File: src/rtl/mem_port_sched.sv
// Single-port data memory scheduler: pipeline (PL) port with 2-beat wide accesses and a
// DMA/debug (DM) port; PL has priority, DM preempts after a bounded wait.
module mem_port_sched #(
  parameter int unsigned ADDR_W     = 24,
  parameter int unsigned DATA_W     = 24,
  parameter int unsigned STARVE_MAX = 8
) (
  input  logic                  iw_clk,
  input  logic                  iw_rst_n,
  input  logic                  iw_pl_req,
  input  logic                  iw_pl_we,
  input  logic                  iw_pl_wide,
  input  logic [ADDR_W-1:0]     iw_pl_addr,
  input  logic [2*DATA_W-1:0]   iw_pl_wdata,
  output logic                  ow_pl_gnt,
  output logic                  ow_pl_stall,
  output logic                  ow_pl_rvalid,
  output logic [2*DATA_W-1:0]   ow_pl_rdata,
  input  logic                  iw_dm_req,
  input  logic                  iw_dm_we,
  input  logic [ADDR_W-1:0]     iw_dm_addr,
  input  logic [DATA_W-1:0]     iw_dm_wdata,
  output logic                  ow_dm_gnt,
  output logic                  ow_dm_rvalid,
  output logic [DATA_W-1:0]     ow_dm_rdata,
  output logic                  ow_mem_en,
  output logic                  ow_mem_we,
  output logic [ADDR_W-1:0]     ow_mem_addr,
  output logic [DATA_W-1:0]     ow_mem_wdata,
  input  logic [DATA_W-1:0]     iw_mem_rdata
);

  localparam int unsigned CNT_W = 8;
  localparam logic [CNT_W-1:0] STARVE_LIM = CNT_W'(STARVE_MAX);

  typedef enum logic {IDLE, WIDE2} state_t;

  state_t             state_q, state_d;
  logic [CNT_W-1:0]   starve_q, starve_d;
  logic               mem_en_q, mem_en_d;
  logic               mem_we_q, mem_we_d;
  logic [ADDR_W-1:0]  mem_addr_q, mem_addr_d;
  logic [DATA_W-1:0]  mem_wdata_q, mem_wdata_d;
  logic               wide_we_q, wide_we_d;
  logic [ADDR_W-1:0]  wide_addr_q, wide_addr_d;
  logic [DATA_W-1:0]  wide_wdata_q, wide_wdata_d;
  // Read tags ride one cycle behind the issued command, data returns the cycle after.
  logic               rd_nar_q, rd_nar_d;
  logic               rd_b1_q, rd_b1_d;
  logic               rd_b2_q, rd_b2_d;
  logic               rd_dm_q, rd_dm_d;
  logic               cap_q, cap_d;
  logic [DATA_W-1:0]  beat1_q, beat1_d;
  logic               pl_rv_q, pl_rv_d;
  logic               pl_rv_wide_q, pl_rv_wide_d;
  logic               dm_rv_q, dm_rv_d;
  logic               dm_win_c, pl_win_c;

  always_comb begin
    state_d      = state_q;
    starve_d     = starve_q;
    mem_en_d     = 1'b0;
    mem_we_d     = 1'b0;
    mem_addr_d   = mem_addr_q;
    mem_wdata_d  = mem_wdata_q;
    wide_we_d    = wide_we_q;
    wide_addr_d  = wide_addr_q;
    wide_wdata_d = wide_wdata_q;
    rd_nar_d     = 1'b0;
    rd_b1_d      = 1'b0;
    rd_b2_d      = 1'b0;
    rd_dm_d      = 1'b0;

    dm_win_c = (state_q == IDLE) & iw_dm_req & ((starve_q == STARVE_LIM) | ~iw_pl_req);
    pl_win_c = (state_q == IDLE) & iw_pl_req & ~dm_win_c;

    if (dm_win_c) begin
      mem_en_d    = 1'b1;
      mem_we_d    = iw_dm_we;
      mem_addr_d  = iw_dm_addr;
      mem_wdata_d = iw_dm_wdata;
      rd_dm_d     = ~iw_dm_we;
    end else if (pl_win_c) begin
      mem_en_d    = 1'b1;
      mem_we_d    = iw_pl_we;
      mem_addr_d  = iw_pl_addr;
      mem_wdata_d = iw_pl_wdata[DATA_W-1:0];
      if (iw_pl_wide) begin
        state_d      = WIDE2;
        wide_we_d    = iw_pl_we;
        wide_addr_d  = iw_pl_addr + ADDR_W'(1);
        wide_wdata_d = iw_pl_wdata[2*DATA_W-1:DATA_W];
        rd_b1_d      = ~iw_pl_we;
      end else begin
        rd_nar_d     = ~iw_pl_we;
      end
    end

    // Second beat issues unconditionally; no grants are possible in this state.
    if (state_q == WIDE2) begin
      state_d     = IDLE;
      mem_en_d    = 1'b1;
      mem_we_d    = wide_we_q;
      mem_addr_d  = wide_addr_q;
      mem_wdata_d = wide_wdata_q;
      rd_b2_d     = ~wide_we_q;
    end

    if (dm_win_c) begin
      starve_d = '0;
    end else if (iw_dm_req && (starve_q != STARVE_LIM)) begin
      starve_d = starve_q + CNT_W'(1);
    end

    cap_d        = rd_b1_q;
    beat1_d      = cap_q ? iw_mem_rdata : beat1_q;
    pl_rv_d      = rd_nar_q | rd_b2_q;
    pl_rv_wide_d = rd_b2_q;
    dm_rv_d      = rd_dm_q;
  end

  always_ff @(posedge iw_clk or negedge iw_rst_n) begin
    if (!iw_rst_n) begin
      state_q      <= IDLE;
      starve_q     <= '0;
      mem_en_q     <= 1'b0;
      mem_we_q     <= 1'b0;
      mem_addr_q   <= '0;
      mem_wdata_q  <= '0;
      wide_we_q    <= 1'b0;
      wide_addr_q  <= '0;
      wide_wdata_q <= '0;
      rd_nar_q     <= 1'b0;
      rd_b1_q      <= 1'b0;
      rd_b2_q      <= 1'b0;
      rd_dm_q      <= 1'b0;
      cap_q        <= 1'b0;
      beat1_q      <= '0;
      pl_rv_q      <= 1'b0;
      pl_rv_wide_q <= 1'b0;
      dm_rv_q      <= 1'b0;
    end else begin
      state_q      <= state_d;
      starve_q     <= starve_d;
      mem_en_q     <= mem_en_d;
      mem_we_q     <= mem_we_d;
      mem_addr_q   <= mem_addr_d;
      mem_wdata_q  <= mem_wdata_d;
      wide_we_q    <= wide_we_d;
      wide_addr_q  <= wide_addr_d;
      wide_wdata_q <= wide_wdata_d;
      rd_nar_q     <= rd_nar_d;
      rd_b1_q      <= rd_b1_d;
      rd_b2_q      <= rd_b2_d;
      rd_dm_q      <= rd_dm_d;
      cap_q        <= cap_d;
      beat1_q      <= beat1_d;
      pl_rv_q      <= pl_rv_d;
      pl_rv_wide_q <= pl_rv_wide_d;
      dm_rv_q      <= dm_rv_d;
    end
  end

  assign ow_pl_gnt    = iw_rst_n & pl_win_c;
  assign ow_dm_gnt    = iw_rst_n & dm_win_c;
  assign ow_pl_stall  = iw_rst_n & iw_pl_req & ~pl_win_c;
  assign ow_mem_en    = mem_en_q;
  assign ow_mem_we    = mem_we_q;
  assign ow_mem_addr  = mem_addr_q;
  assign ow_mem_wdata = mem_wdata_q;
  assign ow_pl_rvalid = pl_rv_q;
  assign ow_dm_rvalid = dm_rv_q;
  // Read data comes straight from the memory in the valid cycle; zero otherwise.
  assign ow_pl_rdata  = !pl_rv_q     ? '0 :
                        pl_rv_wide_q ? {iw_mem_rdata, beat1_q} :
                                       {{DATA_W{1'b0}}, iw_mem_rdata};
  assign ow_dm_rdata  = dm_rv_q ? iw_mem_rdata : '0;

endmodule
File: config.mk
export PLATFORM = asap7
export DESIGN_NAME = mem_port_sched
export DESIGN_NICKNAME = d
export VERILOG_FILES = /design/src/rtl/mem_port_sched.sv
export SDC_FILE = /design/constraint.sdc
export NUM_CORES = 1
export LEC_CHECK = 0
export ABC_AREA = 1
export BUFFER_PORTS_ARGS = -buffer_cell BUFx2_ASAP7_75t_R
export CAP_MARGIN = 40
export CORE_MARGIN = 1
export CORE_UTILIZATION = 55
export CORNER = BC
export DETAILED_ROUTE_END_ITERATION = 10
export GPL_TIMING_DRIVEN = 0
export HOLD_SLACK_MARGIN = 3.0
export PLACE_DENSITY = 0.83
export SYNTH_ARGS = -nofsm -noshare
export SYNTH_HDL_FRONTEND = slang
export SYNTH_SLANG_ARGS = --single-unit
File: constraint.sdc
# times in ps, capacitances in fF
create_clock -name iw_clk -period 290 [get_ports iw_clk]
set_clock_uncertainty 10 [all_clocks]
set_input_delay 29 -clock iw_clk [delete_from_list [all_inputs] [get_ports iw_clk]]
set_output_delay 29 -clock iw_clk [all_outputs]
set_load 3 [all_outputs]
==> impl_results.md, run 1 <==
- Status: completed
- TNS Setup: 0 ps
- M3 WL post-DR: 2260 um
- Initial Util: 56.4%
- Core ar.: 233 sq um
- Starting DRT DRC Count: 259
- Total of max-cap violations: 0
- Synthesized flop and latch total: 140
- Wl on M2: 1230 um
- Die area: 305 sq um
- Setup CP Type: flop to flop
- Synth top area cells: DFFASRHQNx1 (40%), AOI21x1 (11%), OAI21x1 (10%)
- Sequential area share after synthesis: 40.4%
- Num ports: 278
- Mapped Avg Cell Area: 0.131 sq um
- Yosys top cell by area: DFFASRHQNx1
- Nets: 1,996
- CP required: 327 ps
- Pin count of the biggest net entering global routing: 50
- Wirelength, routed: 4310 um
- Fin crit share: 98.5%
- Worst VDD drop: 0.00524 V
- H-tree depth: 4
- Clock Latency Late Sink: 63 ps
- First-pass GRT wire length: 6050 um
- CTS tree: built
- Leak: 103 nW
- Post-placement cell count: 1,533
- Final Non-Filler Cells: 1,970
- Arrival time worst endpoint: 323 ps
- Clk buf depth: 2
- Diode count: 0
- Residual DRC: 0
- Power Density: 13,300 nW/um^2
- Routed vias: 13,300
- Inserted Clock Buffers: 17
- Final ANT Viol Nets: 0
- Post-synth cell types: 22
- Slew @ Worst Pin: 80.0 ps
- Hold slack: 4.04 ps
- Vias per cell: 6.77
- Drt first pass iters: 4
- CP Launch Type: flop
- Tmin final: 286 ps
- # setup viols final: 0
- Port Buffers: 277
- Syn Inst Count: 1,002
- Routability congestion estimate: 0.571
- WL/cell: 2.19 um
- Max FO, Critical Path: 10
- Final count of hold timing violations: 0
- Share of cells above drive strength 1: 50.3%
- Vias in the first global route: 12,100
- Synth top area share: 40.4%
- Global-route usage over all layers: 15.5%
- Root Driver: BUFx4
- Max transition margin: 75.0%
- Seq. cell area: 53.1 sq um
- Grt total ovfl: 0
- Synthesis-to-layout area growth: 50.5%
- Hpwl dp: 2570 um
- Synth Cell Area: 131 sq um
- Clock slew at reported path FFs: 13 ps
- Commonest cells after routing, fill and taps aside: BUFx2 (728), INVx1 (171), DFFASRHQNx1 (140), TIEHIx1 (140), AOI21x1 (122)
- Synth warn: 1
- Hold Path Class: input port to flop
- Row cnt: 56
- Most common cell after layout, fill and taps aside: BUFx2
- Final core occ: 84.9%
- Clock sink total: 140
- Final WS setup: 4.26 ps
- Critical path endpoint category: flop
- Fmax: 3500 MHz
- Multi-input gate area: 65.8 sq um
- Fillers: 792
- M4 Wirelength: 605 um
- Die Span Y: 17.5 um
- Pre-CTS WS: 9.25 ps
- Chip Width: 17.5 um
- Slew Viols, Final: 0
[repair_timing]
action / CTS / global route
endpoints found under the hold margin: 181 / 33
endpoints found under the setup margin: 3 / 2
gates resized for setup: 9 / 3
setup buffers: 5 / 6
hold buffers: 316 / 79
pin swaps: 3 / 4
[sequential cells by signal (all words and copies together), names as in the netlist]
signal and count:
beat1_q 24, cap_d 1, cap_q 1, dm_rv_d 1
ow_dm_rvalid 1, ow_mem_addr 24, ow_mem_en 1, ow_mem_wdata 24
ow_mem_we 1, ow_pl_rvalid 1, pl_rv_wide_d 1, pl_rv_wide_q 1
rd_nar_q 1, starve_q 8, state_q 1, wide_addr_q 24
wide_wdata_q 24, wide_we_q 1
[through the flow]
stage | instance area (sq um) | power (mW)
detailed placement | 162 | 1.65
CTS | 191 | 2.55
floorplan | 137 | 1.44
finish | 198 | 2.63
global route | 198 | 2.68
global placement | 161 | 1.63
[synth_stat cells (all sizes together)]
cell type,n
AO21,37
OR4,5
NOR2,40
OR2,1
TIEHI,1
OAI21,115
AOI21,122
NAND3,16
NAND2,101
BUF,65
XOR2,23
AND2,57
OA21,65
INV,174
AOI211,1
AND4,4
NOR3,4
DFFASRHQN,140
AND3,31
[worst paths after layout]
check / slack (ps) / cells past startpoint / from / to
worst max-delay path: 4 / 10 / starve_q[5]$_DFFE_PN0P_ / wide_wdata_q[11]$_DFFE_PN0P_
worst min-delay path: 4 / 7 / iw_pl_wdata[15] / ow_mem_wdata[15]$_DFFE_PN0P_
worst max register to register: 4 / 10 / starve_q[5]$_DFFE_PN0P_ / wide_wdata_q[11]$_DFFE_PN0P_
worst min register to register: 19 / 1 / cap_d$_DFF_PN0_ / cap_q$_DFF_PN0_
max in group asynchronous: 156 / 7 / iw_rst_n / beat1_q[17]$_DFFE_PN0P_
min in group asynchronous: 9 / 5 / iw_rst_n / ow_mem_addr[13]$_DFFE_PN0P_
[critical path, stage by stage (launching register included)]
cell and delay (ps):
DFFASRHQNx1 45, INVx1 11, OR4x1 32, OAI21x1 18, NAND2x2 18, NAND2x2 15, BUFx3 22, NOR2x2 18
BUFx3 31, BUFx3 28, OAI21x1 12
[cell type report]
cell class | count | area share [%]
clock inverter | 12 | 0.937
timing repair buffer | 686 | 25.8
tap | 112 | 1.65
tie | 140 | 3.10
clock buffer | 20 | 2.00
sequential | 140 | 26.9
inverter | 174 | 3.87
multi-input combinational | 622 | 33.3
buffer | 64 | 2.52
[logic make-up after synthesis]
logic type	after synthesis	synth area share, %
other cells	1	0.0333
xor+xnor	23	2.81
buf+inv	239	9.44
flops	140	40.4
simple gates	259	18.6
compound gates	340	28.7
[metal layers]
metal | part of all wire (%) | vias up | global-route usage [%]
M2 | 29 | 6951 | 32.7
M6 | 0 | 2 | 0
M1 | - | 4733 | -
M3 | 52 | 1423 | 33.9
M7 | 0 | - | 0
M5 | 4.8 | 2 | 4.77
M4 | 14 | 224 | 4.15
[power breakdown]
group | internal [mW] | switching [mW] | total (mW)
clock | 0.411 | 0.348 | 0.758
combinational | 0.478 | 0.507 | 0.985
sequential | 0.787 | 0.0987 | 0.885
No activity file was read; power rests on OpenSTA's default activity.
==> run 2, diff against run 1 <==
CORE_UTILIZATION = 32   (was 55)
PLACE_DENSITY = 0.54   (was 0.83)
==> run 2 against run 1 <==
Compared with the run above:
- register-to-register slack lost 4 ps
- non-clock buffer count grew 49
- flip-flop and latch count is the same
- first-iteration DRC count shrank 32%
- critical path depth grew 2
- power grew 0.40%
- via count shrank 7.1%
- count of clock-buffer cells in the layout grew 3
- largest power group unchanged
- die area grew 63%
- clock power grew 1%
- largest cell class unchanged
==> impl_results.md, run 2 (synthesized netlist as in run 1, its figures left out) <==
- Worst path slowest cell: DFFASRHQNx1 (unchanged)
- Fmax: 3460 MHz (was 3500 MHz)
- Starting DRT DRC Count: 176 (was 259)
- Hold slack: 5.92 ps (was 4.04 ps)
- Die Span Y: 22.3 um (was 17.5 um)
- CP Launch Type: flop (unchanged)
- Die area: 495 sq um (was 305 sq um)
- Clock slew at reported path FFs: 14 ps (was 13 ps)
- Diode count: 0 (unchanged)
- Commonest cells after routing, fill and taps aside: BUFx2 (766), INVx1 (173), DFFASRHQNx1 (140), TIEHIx1 (140), AOI21x1 (122) (was BUFx2 (728), INVx1 (171), DFFASRHQNx1 (140), TIEHIx1 (140), AOI21x1 (122))
- Power Density: 13,100 nW/um^2 (was 13,300 nW/um^2)
- Final ANT Viol Nets: 0 (unchanged)
- Port Buffers: 277 (unchanged)
- # setup viols final: 0 (unchanged)
- Sw power: 894 uW (was 953 uW)
- Synthesis-to-layout area growth: 53.8% (was 50.5%)
- Total of max-cap violations: 0 (unchanged)
- CP delay by family, top: buffers and inverters (unchanged)
- Num ports: 278 (unchanged)
- Total power: 2.64 mW (was 2.63 mW)
- Pre-CTS WS: -1.88 ps (was 9.25 ps)
- Drt first pass iters: 3 (was 4)
- Tmin final: 289 ps (was 286 ps)
- Hold Path Class: input port to flop (unchanged)
- Residual DRC: 0 (unchanged)
- Slew @ Worst Pin: 161 ps (was 80.0 ps)
- Fillers: 2,264 (was 792)
- Max FO, Critical Path: 10 (unchanged)
- Row cnt: 74 (was 56)
- Arrival time worst endpoint: 338 ps (was 323 ps)
- Clk buf depth: 2 (unchanged)
- Root Driver: BUFx4 (unchanged)
- Inserted Clock Buffers: 17 (unchanged)
- Leak: 105 nW (was 103 nW)
- WL/cell: 1.94 um (was 2.19 um)
- Critical path endpoint category: flop (unchanged)
- Status: completed (unchanged)
- RSZ-0062 raised after global routing: yes
- Routed vias: 12,400 (was 13,300)
- Sw Ratio: 33.9% (was 36.3%)
- Global-route usage over all layers: 9.61% (was 15.5%)
- Critical path buffers and inverters: 5 (was 4)
- Seq. cell area: 53.1 sq um (unchanged)
- Final count of hold timing violations: 0 (unchanged)
- First-pass GRT wire length: 6090 um (was 6050 um)
- Hpwl dp: 2880 um (was 2570 um)
- Comb power frac: 37.6% (was 37.5%)
- Reg power frac: 33.3% (was 33.7%)
- Core ar.: 404 sq um (was 233 sq um)
- Initial Util: 32.5% (was 56.4%)
- Fin crit share: 99.7% (was 98.5%)
- Clock Latency Late Sink: 64 ps (was 63 ps)
- Nets: 2,045 (was 1,996)
- CP peak stage delay: 52 ps (was 45 ps)
- Worst-path cell chain: INVx1 -> OR4x1 -> OAI21x1 -> NAND2x2 -> NAND2x2 -> BUFx3 -> NOR2x2 -> BUFx3 -> NAND2x1 -> BUFx2 -> OAI21x1 -> BUFx2 (was INVx1 -> OR4x1 -> OAI21x1 -> NAND2x2 -> NAND2x2 -> BUFx3 -> NOR2x2 -> BUFx3 -> BUFx3 -> OAI21x1)
- Chip Width: 22.3 um (was 17.5 um)
- Pint: 1.75 mW (was 1.68 mW)
- Share of cells above drive strength 1: 51.4% (was 50.3%)
- CTS tree: built (unchanged)
- Pin count of the biggest net entering global routing: 53 (was 50)
- Wirelength, routed: 3980 um (was 4310 um)
- Setup CP Type: flop to flop (unchanged)
- Multi-input gate area: 65.9 sq um (was 65.8 sq um)
- H-tree depth: 4 (unchanged)
- Slew Viols, Final: 0 (unchanged)
- Vias per cell: 6.03 (was 6.77)
- Worst VDD drop: 0.00500 V (was 0.00524 V)
- Final WS setup: 0.739 ps (was 4.26 ps)
- Most common cell after layout, fill and taps aside: BUFx2 (unchanged)
- Vias in the first global route: 11,600 (was 12,100)
- Clock power share: 29.1% (was 28.9%)
- Routability congestion estimate: 0.545 (was 0.571)
- Clock sink total: 140 (unchanged)
- TNS Setup: 0 ps (unchanged)
- Grt total ovfl: 0 (unchanged)
- Max transition margin: 49.7% (was 75.0%)
- CP required: 339 ps (was 327 ps)
run 2: changes by cell type in the layout (fill, tap and decap cells not counted), sizes merged:
cell	delta
CKINVDC	-3
INV	-2
BUF	+52
run 2: power groups by stage:
stage	clock, mW	sequential (mW)	combinational (mW)
final	0.768	0.878	0.993
after global routing	0.801	0.886	1.04
after CTS	0.777	0.879	0.934
after detailed placement	0	0.892	0.761
after global placement	0	0.895	0.754
after floorplan	0	0.880	0.559
run 2: cell type report:
| class | count | share of cell area, % |
|---|---|---|
| multi-input combinational | 622 | 32.6 |
| timing repair buffer | 735 | 27.0 |
| sequential | 140 | 26.3 |
| inverter | 174 | 3.78 |
| tie | 140 | 3.03 |
| buffer | 64 | 2.62 |
| clock buffer | 23 | 2.27 |
| tap | 148 | 2.14 |
| clock inverter | 7 | 0.310 |
run 2: what timing repair did:
item	CTS	global route
endpoints found under the setup margin	11	63
gates resized for setup	10	19
hold buffers	325	117
endpoints found under the hold margin	164	65
pin swaps	4	4
setup buffers	8	6
run 2: path summary, 6_finish.rpt:
kind | to | slack [ps] | from | cells past startpoint
worst max-delay path | wide_wdata_q[21]$_DFFE_PN0P_ | 0.7 | starve_q[5]$_DFFE_PN0P_ | 12
worst min-delay path | wide_wdata_q[15]$_DFFE_PN0P_ | 6 | iw_pl_wdata[39] | 6
worst max register to register | wide_wdata_q[21]$_DFFE_PN0P_ | 0.7 | starve_q[5]$_DFFE_PN0P_ | 12
worst min register to register | ow_dm_rvalid$_DFF_PN0_ | 21 | dm_rv_d$_DFF_PN0_ | 1
max in group asynchronous | wide_addr_q[10]$_DFFE_PN0P_ | 201 | iw_rst_n | 6
min in group asynchronous | ow_mem_wdata[8]$_DFFE_PN0P_ | 16 | iw_rst_n | 6
run 2: metal layers:
layer / track usage (%) / routed length, um
M5: 2.63 / 137
M7: 0 / 0
M6: 0 / 0
M2: 22.5 / 1570
M4: 2.70 / 332
M3: 19.1 / 1950
run 2: through the flow:
| step | cells | cell area [sq um] | util, % |
|---|---|---|---|
| finish | 2053 | 202 | 50.1 |
| floorplan | 1141 | 137 | - |
| global route | 2053 | 202 | 50.1 |
| CTS | 1930 | 192 | 47.7 |
| detailed placement | 1568 | 163 | 40.3 |
| global placement | 1566 | 162 | 40.1 |
run 2: tightest hold or removal path, stage by stage:
cell,delay (ps)
BUFx2,11
BUFx2,12
BUFx2,13
NAND2x1,8
BUFx2,13
OAI21x1,5
==> run 3, diff against run 2 <==
CORE_UTILIZATION = 35   (was 32)
PLACE_DENSITY = 0.58   (was 0.54)
clock period = 334 ps   (was 290 ps; I/O delays follow)
==> run 3 against run 2 <==
Compared with the run above:
- sequential share of layout area grew 0.68 points
- routed wire length shrank 4.3%
- worst hold slack lost 0.28 ps
- utilization grew 3.1 points
- final cell count shrank 3.5%
- first-iteration DRC count shrank 10%
- clock power shrank 16%
- flip-flop and latch count is the same
- critical path type is now flop to primary output
- critical endpoint is now ow_pl_stall
- largest cell class unchanged
==> impl_results.md, run 3 (synthesized netlist as in run 1, its figures left out) <==
- Power Density: 11,300 nW/um^2 (was 13,100 nW/um^2)
- Final count of hold timing violations: 0 (unchanged)
- Clk buf depth: 2 (unchanged)
- Hpwl dp: 2820 um (was 2880 um)
- Routability congestion estimate: 0.570 (was 0.545)
- Die area: 457 sq um (was 495 sq um)
- Fin crit share: 95.2%
- Initial Util: 35.4% (was 32.5%)
- Core ar.: 371 sq um (was 404 sq um)
- Die Span Y: 21.4 um (was 22.3 um)
- Multi-input gate area: 65.8 sq um (was 65.9 sq um)
- M4 Wirelength: 356 um (was 332 um)
- Synthesis-to-layout area growth: 50.0% (was 53.8%)
- CP Launch Type: flop (unchanged)
- Clock slew at reported path FFs: 13 ps (was 14 ps)
- Residual DRC: 0 (unchanged)
- Fillers: 2,086 (was 2,264)
- Slew @ Worst Pin: 91.2 ps (was 161 ps)
- Clock Latency Late Sink: 65 ps (was 64 ps)
- Seq. cell area: 53.1 sq um (unchanged)
- Arrival time worst endpoint: 275 ps (was 338 ps)
- Final core occ: 53.1% (was 50.1%)
- Critical path endpoint category: primary output (was flop)
- Root Driver: BUFx4 (unchanged)
- Share of cells above drive strength 1: 49.6% (was 51.4%)
- Hold Path Class: input port to flop (unchanged)
- Routed vias: 12,000 (was 12,400)
- First-pass GRT wire length: 5900 um (was 6090 um)
- Drt first pass iters: 4 (was 3)
- Global-route usage over all layers: 10.1% (was 9.61%)
- Worst VDD drop: 0.00428 V (was 0.00500 V)
- Total of max-cap violations: 0 (unchanged)
- Inserted Clock Buffers: 17 (unchanged)
- Vias per cell: 6.07 (was 6.03)
- Row cnt: 71 (was 74)
- Setup CP Type: flop to primary output (was flop to flop)
- CP required: 291 ps (was 339 ps)
- Slew Viols, Final: 0 (unchanged)
- Pin count of the biggest net entering global routing: 49 (was 53)
- Leak: 101 nW (was 105 nW)
- Chip Width: 21.4 um (was 22.3 um)
- M3 WL post-DR: 1830 um (was 1950 um)
- Clock sink total: 140 (unchanged)
- RSZ-0062 raised after global routing: no (was yes)
- Total power: 2.22 mW (was 2.64 mW)
- Commonest cells after routing, fill and taps aside: BUFx2 (721), INVx1 (174), DFFASRHQNx1 (140), TIEHIx1 (140), AOI21x1 (122) (was BUFx2 (766), INVx1 (173), DFFASRHQNx1 (140), TIEHIx1 (140), AOI21x1 (122))
- Wirelength, routed: 3810 um (was 3980 um)
- Wl on M2: 1470 um (was 1570 um)
- Status: completed (unchanged)
- Nets: 1,978 (was 2,045)
- Num ports: 278 (unchanged)
- Final ANT Viol Nets: 0 (unchanged)
- H-tree depth: 4 (unchanged)
- Vias in the first global route: 11,500 (was 11,600)
- Most common cell after layout, fill and taps aside: BUFx2 (unchanged)
- Port Buffers: 277 (unchanged)
- Tmin final: 318 ps
- Grt total ovfl: 0 (unchanged)
- Max FO, Critical Path: 19 (was 10)
- Starting DRT DRC Count: 158 (was 176)
- CTS tree: built (unchanged)
- WL/cell: 1.92 um (was 1.94 um)
- Max transition margin: 71.5% (was 49.7%)
- # setup viols final: 0 (unchanged)
- Diode count: 0 (unchanged)
- Fmax: 3140 MHz
## run 3: cell count changes in the layout (fill, tap and decap cells not counted), sizes merged
cell     before  now
CKINVDC       0    4
BUF         822  751
INV         181  183
## run 3: power breakdown
| group | leakage, nW | total [mW] | switching, mW | internal (mW) |
|---|---|---|---|---|
| sequential | 16.4 | 0.763 | 0.0801 | 0.683 |
| clock | 4.57 | 0.642 | 0.298 | 0.344 |
| combinational | 79.8 | 0.815 | 0.414 | 0.402 |
## run 3: repair_timing
action | 4_1_cts | 5_1_grt
endpoints found under the hold margin | 182 | 32
setup endpoints to repair | 3 | 2
hold buffers | 321 | 65
setup buffers | 3 | 0
pin swaps | 1 | 0
gates resized for setup | 1 | 3
## run 3: stage by stage
step | setup TNS, ps | setup slack, ps | hold WS, ps | std cells | instance area (sq um)
2_1_floorplan | 0 | 79.8 | 6.50 | 1141 | 137
3_3_place_gp | -105 | -39.9 | 21.0 | 1560 | 162
3_5_place_dp | 0 | 40.8 | 21.1 | 1563 | 163
4_1_cts | 0 | 3.38 | -16.9 | 1917 | 192
5_1_grt | 0 | 1.52 | 3.05 | 1982 | 197
6_report | 0 | 15.9 | 5.64 | 1982 | 197
## run 3: layer usage
metal	global-route usage [%]	vias up	part of all wire, %
M7	0	-	0
M6	0	0	0
M5	2.89	0	3.9
M4	3.10	172	9.4
M3	20.1	639	48
M2	23.4	6532	39
M1	-	4697	-
## run 3: worst paths after layout
kind | startpoint | cells past startpoint | slack, ps | to
min in group asynchronous | iw_rst_n | 5 | 10 | wide_addr_q[14]$_DFFE_PN0P_
worst min-delay path | iw_pl_addr[3] | 6 | 6 | wide_addr_q[3]$_DFFE_PN0P_
worst max register to register | starve_q[0]$_DFFE_PN0P_ | 12 | 26 | wide_addr_q[17]$_DFFE_PN0P_
worst max-delay path | starve_q[0]$_DFFE_PN0P_ | 7 | 16 | ow_pl_stall
worst min register to register | dm_rv_d$_DFF_PN0_ | 1 | 19 | ow_dm_rvalid$_DFF_PN0_
max in group asynchronous | iw_rst_n | 7 | 199 | beat1_q[0]$_DFFE_PN0P_
## run 3: worst max-delay path, cell delays in order (launching register included)
cell         delay (ps)
DFFASRHQNx1          53
INVx1                14
OR4x1                32
OAI21x1              24
NAND2x2              20
BUFx6f               27
AOI211x1             15
BUFx2                20
## run 3: cell type report
| type | instances | share of cell area [%] |
|---|---|---|
| multi-input combinational | 622 | 33.4 |
| sequential | 140 | 27.0 |
| timing repair buffer | 669 | 25.2 |
| inverter | 174 | 3.87 |
| tie | 140 | 3.11 |
| buffer | 63 | 2.39 |
| tap | 142 | 2.10 |
| clock buffer | 19 | 1.92 |
| clock inverter | 13 | 1.07 |
